<file path="config.mk">
export PLATFORM = asap7
export DESIGN_NAME = imem_loader_flat
export DESIGN_NICKNAME = d
export VERILOG_FILES = /design/src/rtl/imem_loader_pkg.sv /design/src/rtl/imem_loader_if.sv /design/src/rtl/imem_loader.sv /design/src/flat_wrapper.sv
export SDC_FILE = /design/constraint.sdc
export NUM_CORES = 1
export LEC_CHECK = 0
export ABC_AREA = 1
export BUFFER_PORTS_ARGS = -buffer_cell BUFx2_ASAP7_75t_R
export CAP_MARGIN = 0
export CORE_ASPECT_RATIO = 2
export CORE_UTILIZATION = 64
export CORNER = WC
export DETAILED_ROUTE_END_ITERATION = 7
export PLACE_DENSITY = 0.95
export SYNTH_ARGS = -nofsm -noshare
export SYNTH_HDL_FRONTEND = slang
export SYNTH_SLANG_ARGS = --single-unit
</file>
<file path="constraint.sdc">
# times in ps, capacitances in fF
create_clock -name clk -period 1120 [get_ports clk]
set_clock_uncertainty 15 [all_clocks]
set_input_delay 168 -clock clk [delete_from_list [all_inputs] [get_ports clk]]
set_output_delay 168 -clock clk [all_outputs]
set_load 2 [all_outputs]
</file>
<file path="src/rtl/imem_loader_pkg.sv">
// rtl/imem_loader_pkg.sv - shared loader types, error codes and instruction-memory constants
package imem_loader_pkg;

    localparam int          IMEM_ADDR_W = 4;
    localparam logic [7:0]  LOADER_HDR  = 8'hA5;
    localparam logic [3:0]  OPC_HALT    = 4'b1111;
    localparam logic [7:0]  HALT_WORD   = {OPC_HALT, 4'b0000};

    localparam logic [1:0]  ERR_NONE    = 2'b00;
    localparam logic [1:0]  ERR_LEN     = 2'b01;
    localparam logic [1:0]  ERR_CSUM    = 2'b10;

    typedef enum logic [2:0] {
        IDLE,
        LEN,
        DATA,
        CSUM,
        FILL,
        DONE,
        ERROR
    } loader_state_t;

endpackage

</file>
<file path="src/rtl/imem_loader_if.sv">
// rtl/imem_loader_if.sv - host byte stream, imem write port and CPU control of the loader
interface imem_loader_if
    import imem_loader_pkg::*;
#(
    parameter int ADDR_W = IMEM_ADDR_W
);
    logic              in_valid;
    logic              in_ready;
    logic [7:0]        in_data;
    logic              imem_we;
    logic [ADDR_W-1:0] imem_addr;
    logic [7:0]        imem_wdata;
    logic              cpu_hold;
    logic              load_busy;
    logic              load_done;
    logic              load_error;
    logic [1:0]        err_code;

    // master = host / system side, slave = the loader itself
    modport master (
        output in_valid, in_data,
        input  in_ready, imem_we, imem_addr, imem_wdata,
        input  cpu_hold, load_busy, load_done, load_error, err_code
    );

    modport slave (
        input  in_valid, in_data,
        output in_ready, imem_we, imem_addr, imem_wdata,
        output cpu_hold, load_busy, load_done, load_error, err_code
    );

endinterface

</file>
<file path="src/rtl/imem_loader.sv">
// rtl/imem_loader.sv - frames a host byte stream into instruction memory, pads with HALT, releases CPU
module imem_loader
    import imem_loader_pkg::*;
#(
    parameter int         ADDR_W    = IMEM_ADDR_W,
    parameter logic [7:0] HDR_BYTE  = LOADER_HDR,
    parameter logic [7:0] FILL_WORD = HALT_WORD
) (
    input  logic         clk,
    input  logic         reset,
    imem_loader_if.slave bus
);

    localparam int DEPTH = 1 << ADDR_W;

    loader_state_t     state;
    loader_state_t     state_next;

    logic [ADDR_W-1:0] cnt;
    logic [ADDR_W:0]   len;
    logic [7:0]        sum;
    logic [1:0]        err;
    logic              we_r;
    logic [ADDR_W-1:0] addr_r;
    logic [7:0]        wdata_r;
    logic              done_r;

    logic              accept;
    logic              is_hdr;
    logic              len_ok;
    logic [ADDR_W:0]   len_m1;
    logic              last_data;
    logic              csum_ok;
    logic              fill_end;

    assign bus.in_ready = (state != FILL);
    assign accept       = bus.in_valid && bus.in_ready;
    assign is_hdr       = (bus.in_data == HDR_BYTE);
    assign len_ok       = (bus.in_data != 8'd0) && (bus.in_data <= 8'(DEPTH));
    assign len_m1       = len - 1'b1;
    assign last_data    = ({1'b0, cnt} == len_m1);
    assign csum_ok      = ((sum + bus.in_data) == 8'd0);
    assign fill_end     = (cnt == {ADDR_W{1'b1}});

    always_ff @(posedge clk or posedge reset) begin
        if (reset) state <= IDLE;
        else       state <= state_next;
    end

    always_comb begin
        state_next = state;
        case (state)
            IDLE:        if (accept && is_hdr) state_next = LEN;
            LEN:         if (accept) state_next = len_ok ? DATA : ERROR;
            DATA:        if (accept && last_data) state_next = CSUM;
            // len[ADDR_W] set means a full-depth image: nothing left to pad
            CSUM:        if (accept) state_next = !csum_ok ? ERROR : (len[ADDR_W] ? DONE : FILL);
            FILL:        if (fill_end) state_next = DONE;
            DONE, ERROR: if (accept && is_hdr) state_next = LEN;
            default:     state_next = IDLE;
        endcase
    end

    always_ff @(posedge clk or posedge reset) begin
        if (reset) begin
            cnt     <= '0;
            len     <= '0;
            sum     <= '0;
            err     <= ERR_NONE;
            we_r    <= 1'b0;
            addr_r  <= '0;
            wdata_r <= '0;
            done_r  <= 1'b0;
        end else begin
            we_r   <= 1'b0;
            done_r <= (state_next == DONE) && (state != DONE);
            case (state)
                LEN: if (accept) begin
                    len <= bus.in_data[ADDR_W:0];
                    cnt <= '0;
                    sum <= '0;
                    if (!len_ok) err <= ERR_LEN;
                end
                DATA: if (accept) begin
                    we_r    <= 1'b1;
                    addr_r  <= cnt;
                    wdata_r <= bus.in_data;
                    sum     <= sum + bus.in_data;
                    // hold at DEPTH-1 after a full image; otherwise cnt lands on N for FILL
                    if (!(last_data && len[ADDR_W])) cnt <= cnt + 1'b1;
                end
                CSUM: if (accept && !csum_ok) err <= ERR_CSUM;
                FILL: begin
                    we_r    <= 1'b1;
                    addr_r  <= cnt;
                    wdata_r <= FILL_WORD;
                    if (!fill_end) cnt <= cnt + 1'b1;
                end
                DONE, ERROR: if (accept && is_hdr) err <= ERR_NONE;
                default: ;
            endcase
        end
    end

    assign bus.imem_we    = we_r;
    assign bus.imem_addr  = addr_r;
    assign bus.imem_wdata = wdata_r;
    assign bus.cpu_hold   = (state != DONE);
    assign bus.load_busy  = (state == LEN) || (state == DATA) || (state == CSUM) || (state == FILL);
    assign bus.load_done  = done_r;
    assign bus.load_error = (state == ERROR);
    assign bus.err_code   = err;

endmodule

</file>
<file path="src/flat_wrapper.sv">
// flat-port wrapper written by rule: the top's interface ports become plain ports
module imem_loader_flat import imem_loader_pkg::*;
#(
    parameter int         ADDR_W    = IMEM_ADDR_W,
    parameter logic [7:0] HDR_BYTE  = LOADER_HDR,
    parameter logic [7:0] FILL_WORD = HALT_WORD
)
  (clk, reset, bus_in_valid, bus_in_data, bus_in_ready, bus_imem_we, bus_imem_addr, bus_imem_wdata, bus_cpu_hold, bus_load_busy, bus_load_done, bus_load_error, bus_err_code);
  imem_loader_if #(.ADDR_W(ADDR_W)) bus_i ();
  input  logic clk;
  input  logic reset;
  input wire logic [$bits(bus_i.in_valid)-1:0] bus_in_valid;
  input wire logic [$bits(bus_i.in_data)-1:0] bus_in_data;
  output wire logic [$bits(bus_i.in_ready)-1:0] bus_in_ready;
  output wire logic [$bits(bus_i.imem_we)-1:0] bus_imem_we;
  output wire logic [$bits(bus_i.imem_addr)-1:0] bus_imem_addr;
  output wire logic [$bits(bus_i.imem_wdata)-1:0] bus_imem_wdata;
  output wire logic [$bits(bus_i.cpu_hold)-1:0] bus_cpu_hold;
  output wire logic [$bits(bus_i.load_busy)-1:0] bus_load_busy;
  output wire logic [$bits(bus_i.load_done)-1:0] bus_load_done;
  output wire logic [$bits(bus_i.load_error)-1:0] bus_load_error;
  output wire logic [$bits(bus_i.err_code)-1:0] bus_err_code;
  assign bus_i.in_valid = bus_in_valid;
  assign bus_i.in_data = bus_in_data;
  assign bus_in_ready = bus_i.in_ready;
  assign bus_imem_we = bus_i.imem_we;
  assign bus_imem_addr = bus_i.imem_addr;
  assign bus_imem_wdata = bus_i.imem_wdata;
  assign bus_cpu_hold = bus_i.cpu_hold;
  assign bus_load_busy = bus_i.load_busy;
  assign bus_load_done = bus_i.load_done;
  assign bus_load_error = bus_i.load_error;
  assign bus_err_code = bus_i.err_code;
  imem_loader #(.ADDR_W(ADDR_W), .HDR_BYTE(HDR_BYTE), .FILL_WORD(FILL_WORD)) u_core (.clk(clk), .reset(reset), .bus(bus_i));
endmodule
</file>
; ---- After elaboration in Yosys (flattened, before gate mapping)
; Index checks and enable logic that the tools add are counted.
[word_totals]
ram_bits = 0
ff_bits = 36
elab_cells = 85
input_bits = 11
romBits = 0
memories = 0
latchBits = 0
output_inout_bits = 20
[op_classes]
n_bitwise = 0
magnitude_cmp = 1
eq_ne = 19
muxes = 28
n_addsub = 3
reduce_logical = 25
shift = 0
multipliers = 0
div = 0
[op_table]
columns = op, n
row1 = $pmux W8 S2, 2
row2 = $mux W8, 3
row3 = $mux W3, 7
row4 = $mux W4, 5
row5 = $pmux W3 S5, 1
row6 = $eq A3 B3 Y1 const B, 4
row7 = $pmux W4 S3, 1
row8 = $reduce_and A5 Y1, 2
row9 = $add A8 B8 Y8, 1
row10 = $eq A8 B8 Y1 const B, 1
row11 = $le A8 B5 Y1 const B, 1
row12 = $logic_not A8 Y1, 1
row13 = $mux W2, 4
row14 = $ne A2 B1 Y1 const B, 4
row15 = $pmux W4 S2, 1
row16 = $reduce_bool A8 Y1, 1
row17 = $logic_and A1 B1 Y1, 7
row18 = $eq A3 B2 Y1 const B, 2
row19 = $ne A2 B2 Y1 const B, 3
row20 = $ne A3 B3 Y1 const B, 2
row21 = $pmux W2 S3, 1
row22 = $reduce_bool A3 Y1, 2
row23 = $eq A4 B5 Y1, 1
row24 = $sub A5 B1 Y5 const B, 1
row25 = other kinds (13), 18

; ---- Logic depth before layout (Yosys ltp)
; Gate-level depths: netlist of the first run.
[depth]
depth_word = 7
depth_mapped = 12
depth_no_buf = 12

; ---- Worst setup path before layout of the first run
; OpenSTA, ideal clock, no wires.
[synth_path]
path_type = input to register
start = input port bus_in_data[0]
end = register u_core.done_r (netlist: u_core.bus.load_done)
slack_ps = 516.7
cell_stages = 12
arrival_time_ps = 575.2
path_buffers = 1
cell_sequence = BUFx2 -> NAND2x1 -> FAx1 -> NOR2x1 -> NAND2x1 -> AOI21x1 -> NAND2x1 -> NOR2x2 -> NAND3x1 -> AOI21x1 -> NAND2x1 -> NOR2x2
[synth_between]
elab_chain_len = 7
[synth_lines]
columns = item, line
row1 = start: declaration, flat_wrapper.sv:13  ; input wire logic [$bits(bus_i.in_data)-1:0] bus_in_data;
row2 = $add A8 B8 Y8 (tied with other cells), imem_loader.sv:42  ; assign csum_ok = ((sum + bus.in_data) == 8'd0);
row3 = $logic_not A8 Y1 or $logic_and A1 B1 Y1 (tied branches), "imem_loader.sv:42, imem_loader.sv:39"
row4 = "$mux W3, on equally long branches (2 in series)", "imem_loader.sv:57, imem_loader.sv:54"
row5 = $pmux W3 S5 (*), imem_loader.sv:52  ; case (state)
row6 = $eq A3 B3 Y1 (*), imem_loader.sv:76  ; done_r <= (state_next == DONE) && (state != DONE);
row7 = $logic_and A1 B1 Y1 (*), imem_loader.sv:76
row8 = end signal: assignment, imem_loader.sv:76
row9 = end: declaration, imem_loader.sv:26  ; logic done_r;
; Every way passes the cells marked *; elsewhere a longest branch is shown, timed or not.
; A chain may end at the register's enable or synchronous reset.

; ---- Worst setup path in the final report of the first run
[layout_path]
start = register u_core.state[1]
end = output port bus_load_busy
[layout_between]
elab_chain_len = 4
[layout_lines]
columns = item, line
row1 = start: declaration, imem_loader.sv:16  ; loader_state_t state;
row2 = start signal: assignment, imem_loader.sv:47  ; else state <= state_next;
row3 = $eq A3 B1 Y1 or $eq A3 B2 Y1 (tied branches), imem_loader.sv:109  ; assign bus.load_busy = (state == LEN) || (state == DATA) || (state == CSUM) || (state == FILL);
row4 = $logic_or A1 B1 Y1 (2 in series), imem_loader.sv:109
row5 = $logic_or A1 B1 Y1 (*), imem_loader.sv:109
row6 = end: declaration, flat_wrapper.sv:19  ; output wire logic [$bits(bus_i.load_busy)-1:0] bus_load_busy;
; Marked as above.

==> results of run 1 <==
synth_stat cells (all sizes together):
| cell | n | area, um^2 |
|---|---|---|
| AND2 | 6 | 0.525 |
| AND3 | 16 | 1.41 |
| AO21 | 13 | 1.14 |
| AO22 | 5 | 0.656 |
| AO32 | 5 | 0.583 |
| AOI21 | 17 | 1.98 |
| AOI22 | 5 | 0.729 |
| BUF | 16 | 1.50 |
| DFFASRHQN | 36 | 13.6 |
| FA | 1 | 0.204 |
| INV | 67 | 3.03 |
| NAND2 | 28 | 2.57 |
| NAND3 | 5 | 0.802 |
| NOR2 | 33 | 3.24 |
| OA21 | 4 | 0.408 |
| OA22 | 1 | 0.146 |
| OAI21 | 15 | 1.75 |
| OAI22 | 4 | 0.583 |
| OR2 | 2 | 0.175 |
| OR3 | 4 | 0.350 |
| OR4 | 2 | 0.204 |
| TIEHI | 1 | 0.0437 |
| XNOR2 | 2 | 0.321 |
| XOR2 | 15 | 2.41 |
area by class of cell:
class / instances / area, um^2
multi-input combinational: 183 / 20.2
fill: 280 / 14.5
sequential: 36 / 13.6
inverter: 67 / 3.05
tap: 80 / 2.33
timing repair buffer: 30 / 2.19
tie: 36 / 1.57
clock buffer: 7 / 0.860
metal layers:
layer | global-route usage | wire length (um) | vias up
M1 | - | - | 1020
M6 | 0 | 0 | 0
M5 | 0.0229 | 16 | 0
M2 | 0.182 | 219 | 1487
M7 | 0 | 0 | -
M3 | 0.224 | 408 | 173
M4 | 0.0238 | 65 | 21
report_power, final:
| group | switching, mW | internal [mW] | total [mW] | leakage [nW] |
|---|---|---|---|---|
| clock network | 0.00901 | 0.0110 | 0.0200 | 14.9 |
| logic | 0.0725 | 0.0537 | 0.127 | 316 |
| registers | 0.0116 | 0.0456 | 0.0574 | 79.1 |
cells in the final DEF (no fill, tap or decap), types with 5 or more instances in the layout:
cell	n
AND2x2	6
AND3x1	15
AO21x1	13
AO22x1	5
AO32x1	5
AOI21x1	17
AOI22x1	5
BUFx2	30
BUFx4	5
DFFASRHQNx1	36
INVx1	59
INVx2	8
NAND2x1	26
NAND3x1	5
NOR2x1	27
NOR2x2	6
OAI21x1	15
TIEHIx1	36
XOR2x2	15
kinds of logic after synthesis:
kind of cell / share of synthesized area
flip-flops: 0.355
adder cells (fa/ha/maj): 0.00532
AND/OR/NAND/NOR: 0.241
AO/OA/AOI/OAI: 0.208
buffers and inverters: 0.118
other: 0.00114
XOR/XNOR: 0.0710
registers in the layout, indices dropped and copies added (netlist names):
name	count
u_core.sum	8
u_core.bus.load_done	1
u_core.bus.imem_we	1
u_core.cnt	4
u_core.bus.imem_wdata	8
u_core.len	5
u_core.state	3
u_core.bus.imem_addr	4
u_core.bus.err_code	2
per-stage QoR:
step                       util  setup slack (ps)  cell area [um^2]
final                     0.752               435              43.8
after global routing      0.752               414              43.8
after CTS                 0.752               440              43.8
after detailed placement  0.737               480              43.0
after global placement    0.737               500              43.0
after floorplan               -               517              39.9
critical path, stage by stage (launching register included):
cell	delay [ps]
DFFASRHQNx1	122
INVx1	37
AND3x1	88
NOR2x1	68
INVx1	44
OR3x1	32
BUFx2	32
final timing paths:
path / start / to / slack [ps] / cells after the start
min in group asynchronous: reset / u_core.cnt[1] / 131 / 2
worst min-delay path: u_core.bus.err_code[0] / u_core.bus.err_code[0] / 69 / 1
max in group asynchronous: reset / u_core.sum[6] / 911 / 2
worst max-delay path: u_core.state[1] / bus_load_busy / 435 / 6
worst max register to register: u_core.sum[0] / u_core.bus.load_done / 530 / 12
worst min register to register: u_core.bus.err_code[0] / u_core.bus.err_code[0] / 69 / 1
==> impl_summary.txt, run 1 <==
----------------------------------------------------
[Floorplanning]
  Initial standard-cell utilization of the core ... 0.659
  Number of ports placed on the die boundary ... 31
  Core area ... 58.3 um^2
  Area enclosed by the die boundary ... 96.9 um^2
  Number of placement rows ... 40
  Die X-Extent ... between 7 and 8 um
  Chip Height ... ~13 um

[Timing]
  WHS ... 68.9 ps
  Tcrit/Tclk final ... 0.611
  Final hold vios ... 0
  Summed negative setup slack over all endpoints ... 0 ps
  Highest Clock Rate ... ~1.5 GHz
  Period minus WS final ... just under 700 ps
  Least-Margin Pin Slew ... about 230 ps
  Pins over their slew limit ... 0
  Max-Slew Margin vs Limit ... 0.281
  RSZ-0062 raised after global routing ... false
  Setup violation total in the final timing report ... 0

[Synth]
  Cell count after synthesis ... around 300
  Number of distinct library cells after synthesis ... 30
  Number of warnings issued by yosys ... 1
  Synth Area per Inst ... 0.127 um^2
  Sequential cell area fraction in the yosys report ... 0.355
  Mapped cell area ... slightly below 40 um^2
  Flip-flop and latch count after synthesis ... 36

[Clock tree]
  Total of hold buffers inserted after clock tree synthesis ... 0
  Clock latency at the later pin of the worst-skew pair ... about 78 ps
  Cell at the root of the clock tree ... BUFx4
  Clock slew at the register clock pins of the worst setup and hold paths ... 31 ps
  Clock net sink count ... 36
  Setup Buffers After CTS ... 0
  Clk buf depth ... 2
  Number of cells upsized or downsized after cts ... 0
  TritonCTS clock tree ... done
  Htree depth ... 2
  Clock buffer count from CTS ... 5

[Outcome]
  Run status ... finished clean

[Drt]
  Final ANT Viol Nets ... 0
  Routed length per placed instance ... about 1.6 um
  Total number of vias ... around 2700
  Post-detailed-route via-to-cell ratio ... 6.15
  Drt first-iter violations ... 66
  Detailed-route DRC error count ... 0
  Number of search-and-repair iterations in the first detailed-routing pass ... 3
  Final wirelength ... 709 um

[Cells and area]
  Ratio of cells with drive above 1 in the final layout ... 0.234
  Total Nets Final ... 371
  Synthesis-to-layout area growth ... 14.1%
  Count of non-filler cells in the finished layout ... roughly 440
  # diodes ... 0

[Place]
  I/O Buffers ... 30
  RePlAce Congestion ... 0.523
  Half-perimeter wire length of the detailed placement result ... ~570 um
  Placed Instances ... roughly 430

[Setup path]
  Critical path capture point type ... primary output
  Biggest fanout along the worst timing path ... 9
  WP data arrival ... 502 ps
  Setup crit start kind ... register
  Required arrival time at the worst endpoint ... around 940 ps
  Crit path kind ... reg2out

[Flow run]
  Number of max-cap violations ... 0

[Power]
  Leakage component of the power ... approximately 410 nW
  Post-layout power ... 204 uW
  Peak supply drop ... approximately 3.5 mV
  Power density cells ... 4650 mW/mm^2

[GRT]
  Tot GR Track Use ... 0.0943
  Leftover overflow at the end of global routing ... 0
  Pin count of the biggest net entering global routing ... 37
  Number of global-route vias before repair ... about 2700
  Global-route wire length before repair ... roughly 1200 um

[Hold path]
  Worst min path class ... reg2reg

----------------------------------------------------
No activity file was read; power rests on OpenSTA's default activity.
==> run 2: changes to the inputs <==
--- a/config.mk
+++ b/config.mk
@@ -9,10 +9,10 @@
 export BUFFER_PORTS_ARGS = -buffer_cell BUFx2_ASAP7_75t_R
 export CAP_MARGIN = 0
 export CORE_ASPECT_RATIO = 2
-export CORE_UTILIZATION = 64
+export CORE_UTILIZATION = 54
 export CORNER = WC
 export DETAILED_ROUTE_END_ITERATION = 7
-export PLACE_DENSITY = 0.95
+export PLACE_DENSITY = 0.9
 export SYNTH_ARGS = -nofsm -noshare
 export SYNTH_HDL_FRONTEND = slang
 export SYNTH_SLANG_ARGS = --single-unit
==> constraint.sdc (replaced) <==
# times in ps, capacitances in fF
create_clock -name clk -period 580 [get_ports clk]
set_clock_uncertainty 15 [all_clocks]
set_input_delay 87 -clock clk [delete_from_list [all_inputs] [get_ports clk]]
set_output_delay 87 -clock clk [all_outputs]
set_load 2 [all_outputs]
==> run 2 against run 1 <==
Compared with the run above: routed wire length is 4.8% higher; cell count increased by 3.4%; register-to-register slack got worse by 500 ps; first-iteration DRC count shrank 23%; sequential power increased by 88%; die area up 14%; worst hold slack got worse by 36 ps; critical endpoint unchanged; largest cell class unchanged.
==> impl_summary.txt, run 2 (synthesis gave the netlist of run 1 again) <==
----------------------------------------------------
[Outcome]
  Run status ... finished clean

[Clock tree]
  Clock latency at the later pin of the worst-skew pair ... slightly above 80 ps
  TritonCTS clock tree ... done
  Cell at the root of the clock tree ... BUFx4
  Clock buffer count from CTS ... 5
  Total of hold buffers inserted after clock tree synthesis ... 0
  Clock net sink count ... 36
  Clock slew at the register clock pins of the worst setup and hold paths ... 34 ps
  Number of cells upsized or downsized after cts ... 0
  Htree depth ... 2
  Clk buf depth ... 2

[Setup path]
  Critical path capture point type ... primary output
  R2R setup slack ... between 20 and 30 ps
  End of the worst register-to-register path ... u_core.bus.load_done
  Launching point of the worst reg2reg path ... u_core.sum[0]
  R2R depth ... 12
  Cell with the biggest individual delay on the critical path ... DFFASRHQNx1
  Cell repeated most along the worst path ... INVx1
  Cell-by-cell listing of the critical path ... INVx1 > AND3x2 > NOR2x1 > INVx1 > OR3x1 > BUFx2
  Setup crit start kind ... register
  Required arrival time at the worst endpoint ... 478 ps
  Biggest fanout along the worst timing path ... 5
  Crit path kind ... reg2out
  WP data arrival ... 458 ps
  Worst stage delay on the critical path ... roughly 110 ps

[Floorplanning]
  Chip Height ... 13.9 um
  Initial standard-cell utilization of the core ... 0.562
  Die X-Extent ... about 8 um
  Core area ... around 70 um^2
  Number of placement rows ... 43
  Area enclosed by the die boundary ... around 110 um^2
  Number of ports placed on the die boundary ... 31

[GRT]
  Tot GR Track Use ... 0.0882
  Number of global-route vias before repair ... around 2700
  Leftover overflow at the end of global routing ... 0
  Pin count of the biggest net entering global routing ... 37
  Global-route wire length before repair ... approximately 1200 um

[Drt]
  Number of search-and-repair iterations in the first detailed-routing pass ... 4
  Routed length per placed instance ... between 1.5 and 2 um
  Total number of vias ... 2654
  Final ANT Viol Nets ... 0
  Detailed-route DRC error count ... 0
  Drt first-iter violations ... 51
  Post-detailed-route via-to-cell ratio ... 5.85
  Final wirelength ... 743 um

[Place]
  RePlAce Congestion ... 0.541
  Half-perimeter wire length of the detailed placement result ... between 600 and 700 um
  I/O Buffers ... 30
  Pre-CTS WS ... 26.3 ps

[Hold path]
  Startpoint of the lowest-slack hold path ... bus_in_data[7]
  Number of cells on the worst hold path ... 3
  Min-Delay Endpoint ... u_core.bus.imem_wdata[7]
  Worst min path class ... in2reg

[Cells and area]
  Leading cell types in the layout, fill and taps excluded ... INVx1, BUFx2, DFFASRHQNx1, TIEHIx1, NOR2x1
  Ratio of cells with drive above 1 in the final layout ... 0.253
  Total Nets Final ... about 380
  FILL cells ... roughly 360
  Commonest non-fill, non-tap cell in the layout ... INVx1
  Synthesis-to-layout area growth ... 16.7%
  # diodes ... 0

[Power]
  Power density cells ... ~9100 mW/mm^2
  Leakage component of the power ... ~430 nW
  Peak supply drop ... 5.50 mV

[Timing]
  Highest Clock Rate ... 1.78 GHz
  Pins over their slew limit ... 0
  Worst-case setup margin in the final layout ... just under 20 ps
  Setup violation total in the final timing report ... 0
  Least-Margin Pin Slew ... ~250 ps
  Final hold vios ... 0
  Summed negative setup slack over all endpoints ... 0 ps
  Max-Slew Margin vs Limit ... 0.224
  Period minus WS final ... about 560 ps
  RSZ-0062 raised after global routing ... false
  Tcrit/Tclk final ... 0.966

[Flow run]
  Number of max-cap violations ... 0

----------------------------------------------------
-- run 2: cell types whose count changed in the layout (fill, tap and decap cells not counted), sizes merged --
cell	previous run	this run
BUF	37	46
-- run 2: cell type report --
class,instances,area [um^2],share of cell area
Clock buffer,8,1.09,0.0244
Inverter,67,3.05,0.0680
Multi-Input combinational cell,183,20.2,0.450
Sequential cell,36,13.6,0.304
Tap cell,86,2.51,0.0559
Tie cell,36,1.57,0.0351
Timing Repair Buffer,38,2.78,0.0621
-- run 2: stage by stage --
| stage | instances | cell area, um^2 | utilization | total power, mW | hold slack (ps) |
|---|---|---|---|---|---|
| 4_1_cts | 451 | 44.6 | 0.653 | 0.404 | 30.3 |
| 2_1_floorplan | 338 | 39.9 | - | 0.326 | 64.3 |
| 6_report | 454 | 44.8 | 0.656 | 0.406 | 32.6 |
| 3_5_place_dp | 443 | 43.5 | 0.637 | 0.357 | 68.8 |
| 5_1_grt | 454 | 44.8 | 0.656 | 0.420 | 28.9 |
| 3_3_place_gp | 443 | 43.5 | 0.637 | 0.351 | 67.9 |
-- run 2: power breakdown --
group	leakage, nW	internal (mW)	switching (mW)
combinational	326	0.107	0.143
sequential	79.1	0.0881	0.0202
clock	20.0	0.0279	0.0193
-- run 2: repair_timing --
action                     in CTS  in global routing
setup endpoints to repair       0                  1
hold endpoints to repair        0                  0
setup buffers                   0                  3
-- run 2: metal layers --
layer	wire length, um	GRT usage	part of all wire	vias to the layer above
M2	197	0.142	0.27	1443
M4	41	0.0157	0.055	33
M5	35	0.0344	0.047	0
M6	0	0	0	0
M3	469	0.224	0.63	141
M1	-	-	-	1037
M7	0	0	0	-
-- run 2: worst max-delay path: cells and delay by family (launching register included) --
kind | cells | cell delay, ps
simple gates | 3 | 143
buf+inv | 3 | 120
flops | 1 | 114
-- run 2: worst max path at each step --
stage / start / endpoint / slack [ps] / cells past startpoint
final: u_core.state[2] / bus_load_busy / 20 / 6
after CTS: u_core.state[1] / bus_load_busy / 16 / 6
after floorplan: u_core.sum[0] / u_core.bus.load_done / 47 / 12
after global routing: u_core.sum[0] / u_core.bus.load_done / 1 / 12
after global placement: bus_in_data[1] / u_core.bus.load_done / 37 / 12
after detailed placement: bus_in_data[1] / u_core.bus.load_done / 26 / 12
==> run 3: changes to the inputs <==
--- a/config.mk
+++ b/config.mk
@@ -13,6 +13,7 @@
 export CORNER = WC
 export DETAILED_ROUTE_END_ITERATION = 7
 export PLACE_DENSITY = 0.9
+export SETUP_SLACK_MARGIN = 30.0
 export SYNTH_ARGS = -nofsm -noshare
 export SYNTH_HDL_FRONTEND = slang
 export SYNTH_SLANG_ARGS = --single-unit
==> run 3 against run 2 <==
Compared with the run above: worst hold slack better by 0.99 ps; highest routed layer unchanged; sequential share of layout area is 0.069 points lower; via count is 1.2% higher; sequential power hardly changed; total power is 0.34% higher; fmax is 5.0% higher; largest power group unchanged; largest cell class unchanged.
==> impl_summary.txt, run 3 (synthesis gave the netlist of run 1 again) <==
----------------------------------------------------
[Outcome]
  Run status ... finished clean

[Floorplanning]
  Core area ... 68.3 um^2
  Number of placement rows ... between 40 and 50
  Number of ports placed on the die boundary ... 31
  Die X-Extent ... approximately 8 um
  Chip Height ... 13.9 um
  Area enclosed by the die boundary ... about 110 um^2
  Initial standard-cell utilization of the core ... 0.562

[Power]
  Peak supply drop ... 5.49 mV
  Power density cells ... 9060 mW/mm^2
  Leakage component of the power ... 428 nW

[Clock tree]
  Clock latency at the later pin of the worst-skew pair ... between 80 and 90 ps
  Clock net sink count ... 36
  Clock slew at the register clock pins of the worst setup and hold paths ... 34 ps
  TritonCTS clock tree ... done
  Clock buffer count from CTS ... 5
  Cell at the root of the clock tree ... BUFx4
  Total of hold buffers inserted after clock tree synthesis ... 0
  Clk buf depth ... 2
  Htree depth ... 2

[Setup path]
  R2R depth ... 12
  End of the worst register-to-register path ... u_core.bus.load_done
  Crit path kind ... reg2out
  Required arrival time at the worst endpoint ... between 400 and 500 ps
  Launching point of the worst reg2reg path ... u_core.sum[0]
  R2R setup slack ... between 50 and 60 ps
  Setup crit start kind ... register
  Biggest fanout along the worst timing path ... 6
  WP data arrival ... about 430 ps
  Critical path capture point type ... primary output

[Timing]
  Highest Clock Rate ... 1.87 GHz
  Final hold vios ... 0
  Pins over their slew limit ... 0
  Period minus WS final ... about 530 ps
  Summed negative setup slack over all endpoints ... 0 ps
  RSZ-0062 raised after global routing ... false
  Least-Margin Pin Slew ... roughly 250 ps
  Max-Slew Margin vs Limit ... 0.229
  Setup violation total in the final timing report ... 0
  Tcrit/Tclk final ... 0.920

[Drt]
  Final ANT Viol Nets ... 0
  Total number of vias ... 2686
  Routed wl M4 ... 39 um
  Number of search-and-repair iterations in the first detailed-routing pass ... 4
  Drt first-iter violations ... 43
  Final wirelength ... about 750 um
  Detailed-route DRC error count ... 0
  Routed length per placed instance ... ~1.6 um
  Wire length on M3 ... 476 um
  Post-detailed-route via-to-cell ratio ... 5.90
  Wire length on M2 ... about 200 um

[GRT]
  Tot GR Track Use ... 0.0887
  Global-route wire length before repair ... approximately 1200 um
  Number of global-route vias before repair ... 2695
  Leftover overflow at the end of global routing ... 0
  Pin count of the biggest net entering global routing ... 37

[Hold path]
  Number of cells on the worst hold path ... 3
  Startpoint of the lowest-slack hold path ... bus_in_data[7]
  Min-Delay Endpoint ... u_core.bus.imem_wdata[7]
  Worst min path class ... in2reg

[Cells and area]
  # diodes ... 0
  Ratio of cells with drive above 1 in the final layout ... 0.260
  Leading cell types in the layout, fill and taps excluded ... INVx1, BUFx2, DFFASRHQNx1, TIEHIx1, NOR2x1
  End-of-flow core utilization ... 0.658
  FILL cells ... ~360
  Synthesis-to-layout area growth ... 17.0%
  Total Nets Final ... 380
  Commonest non-fill, non-tap cell in the layout ... INVx1

[Place]
  Half-perimeter wire length of the detailed placement result ... 613 um
  RePlAce Congestion ... approximately 0.54
  I/O Buffers ... 30

[Flow run]
  Number of max-cap violations ... 0

----------------------------------------------------
[run 3: changes by cell type in the layout (fill, tap and decap cells not counted)]
cell / delta
INVx1: -2
BUFx2: +1
INVx2: +2
[run 3: worst max-delay path by stage]
stage                          from                    to  slack (ps)  depth (start not counted)
floorplan             u_core.sum[0]  u_core.bus.load_done          47                         12
global placement     bus_in_data[1]  u_core.bus.load_done          37                         12
detailed placement   bus_in_data[1]  u_core.bus.load_done          26                         12
CTS                 u_core.state[2]         bus_load_busy          34                          6
global route        u_core.state[2]         bus_load_busy          33                          6
finish              u_core.state[0]         bus_load_busy          46                          5
[run 3: metrics by stage]
step / instance area, um^2 / hold WS [ps] / worst slack [ps] / power, mW / instances
finish: 44.9 / 33.6 / 46.2 / 0.407 / 455
global route: 44.9 / 28.9 / 32.8 / 0.421 / 455
CTS: 44.9 / 30.3 / 33.9 / 0.406 / 455
detailed placement: 43.5 / 68.8 / 26.3 / 0.357 / 443
global placement: 43.5 / 67.9 / 37.5 / 0.351 / 443
floorplan: 39.9 / 64.3 / 47.2 / 0.326 / 338
[run 3: final cells by class]
class | count | area (um^2) | share of cell area
clock buffer | 8 | 1.09 | 0.0243
inverter | 67 | 3.08 | 0.0685
multi-input combinational | 183 | 20.2 | 0.449
sequential | 36 | 13.6 | 0.304
tap | 86 | 2.51 | 0.0558
tie | 36 | 1.57 | 0.0350
timing repair buffer | 39 | 2.86 | 0.0636
[run 3: routing by layer]
metal | track usage | vias up | part of all wire
M7 | 0 | - | 0
M4 | 0.0157 | 33 | 0.052
M5 | 0.0363 | 0 | 0.051
M6 | 0 | 0 | 0
M1 | - | 1039 | -
M3 | 0.224 | 131 | 0.64
M2 | 0.143 | 1483 | 0.26
[run 3: timing repair]
action | in CTS | in global routing
setup buffers | 4 | 0
pin swaps | 1 | 1
setup endpoints to repair | 2 | 2
resized for setup | 0 | 2
[run 3: where the power goes]
| part | total [mW] | internal [mW] | switching, mW |
|---|---|---|---|
| combinational | 0.252 | 0.108 | 0.144 |
| clock | 0.0473 | 0.0279 | 0.0193 |
| sequential | 0.108 | 0.0881 | 0.0199 |
[run 3: worst max-delay path, cell delays in order, from the launching register on]
cell,delay [ps]
DFFASRHQNx1,125
AND3x1,59
NOR2x1,54
INVx2,32
OR3x1,46
BUFx2,35
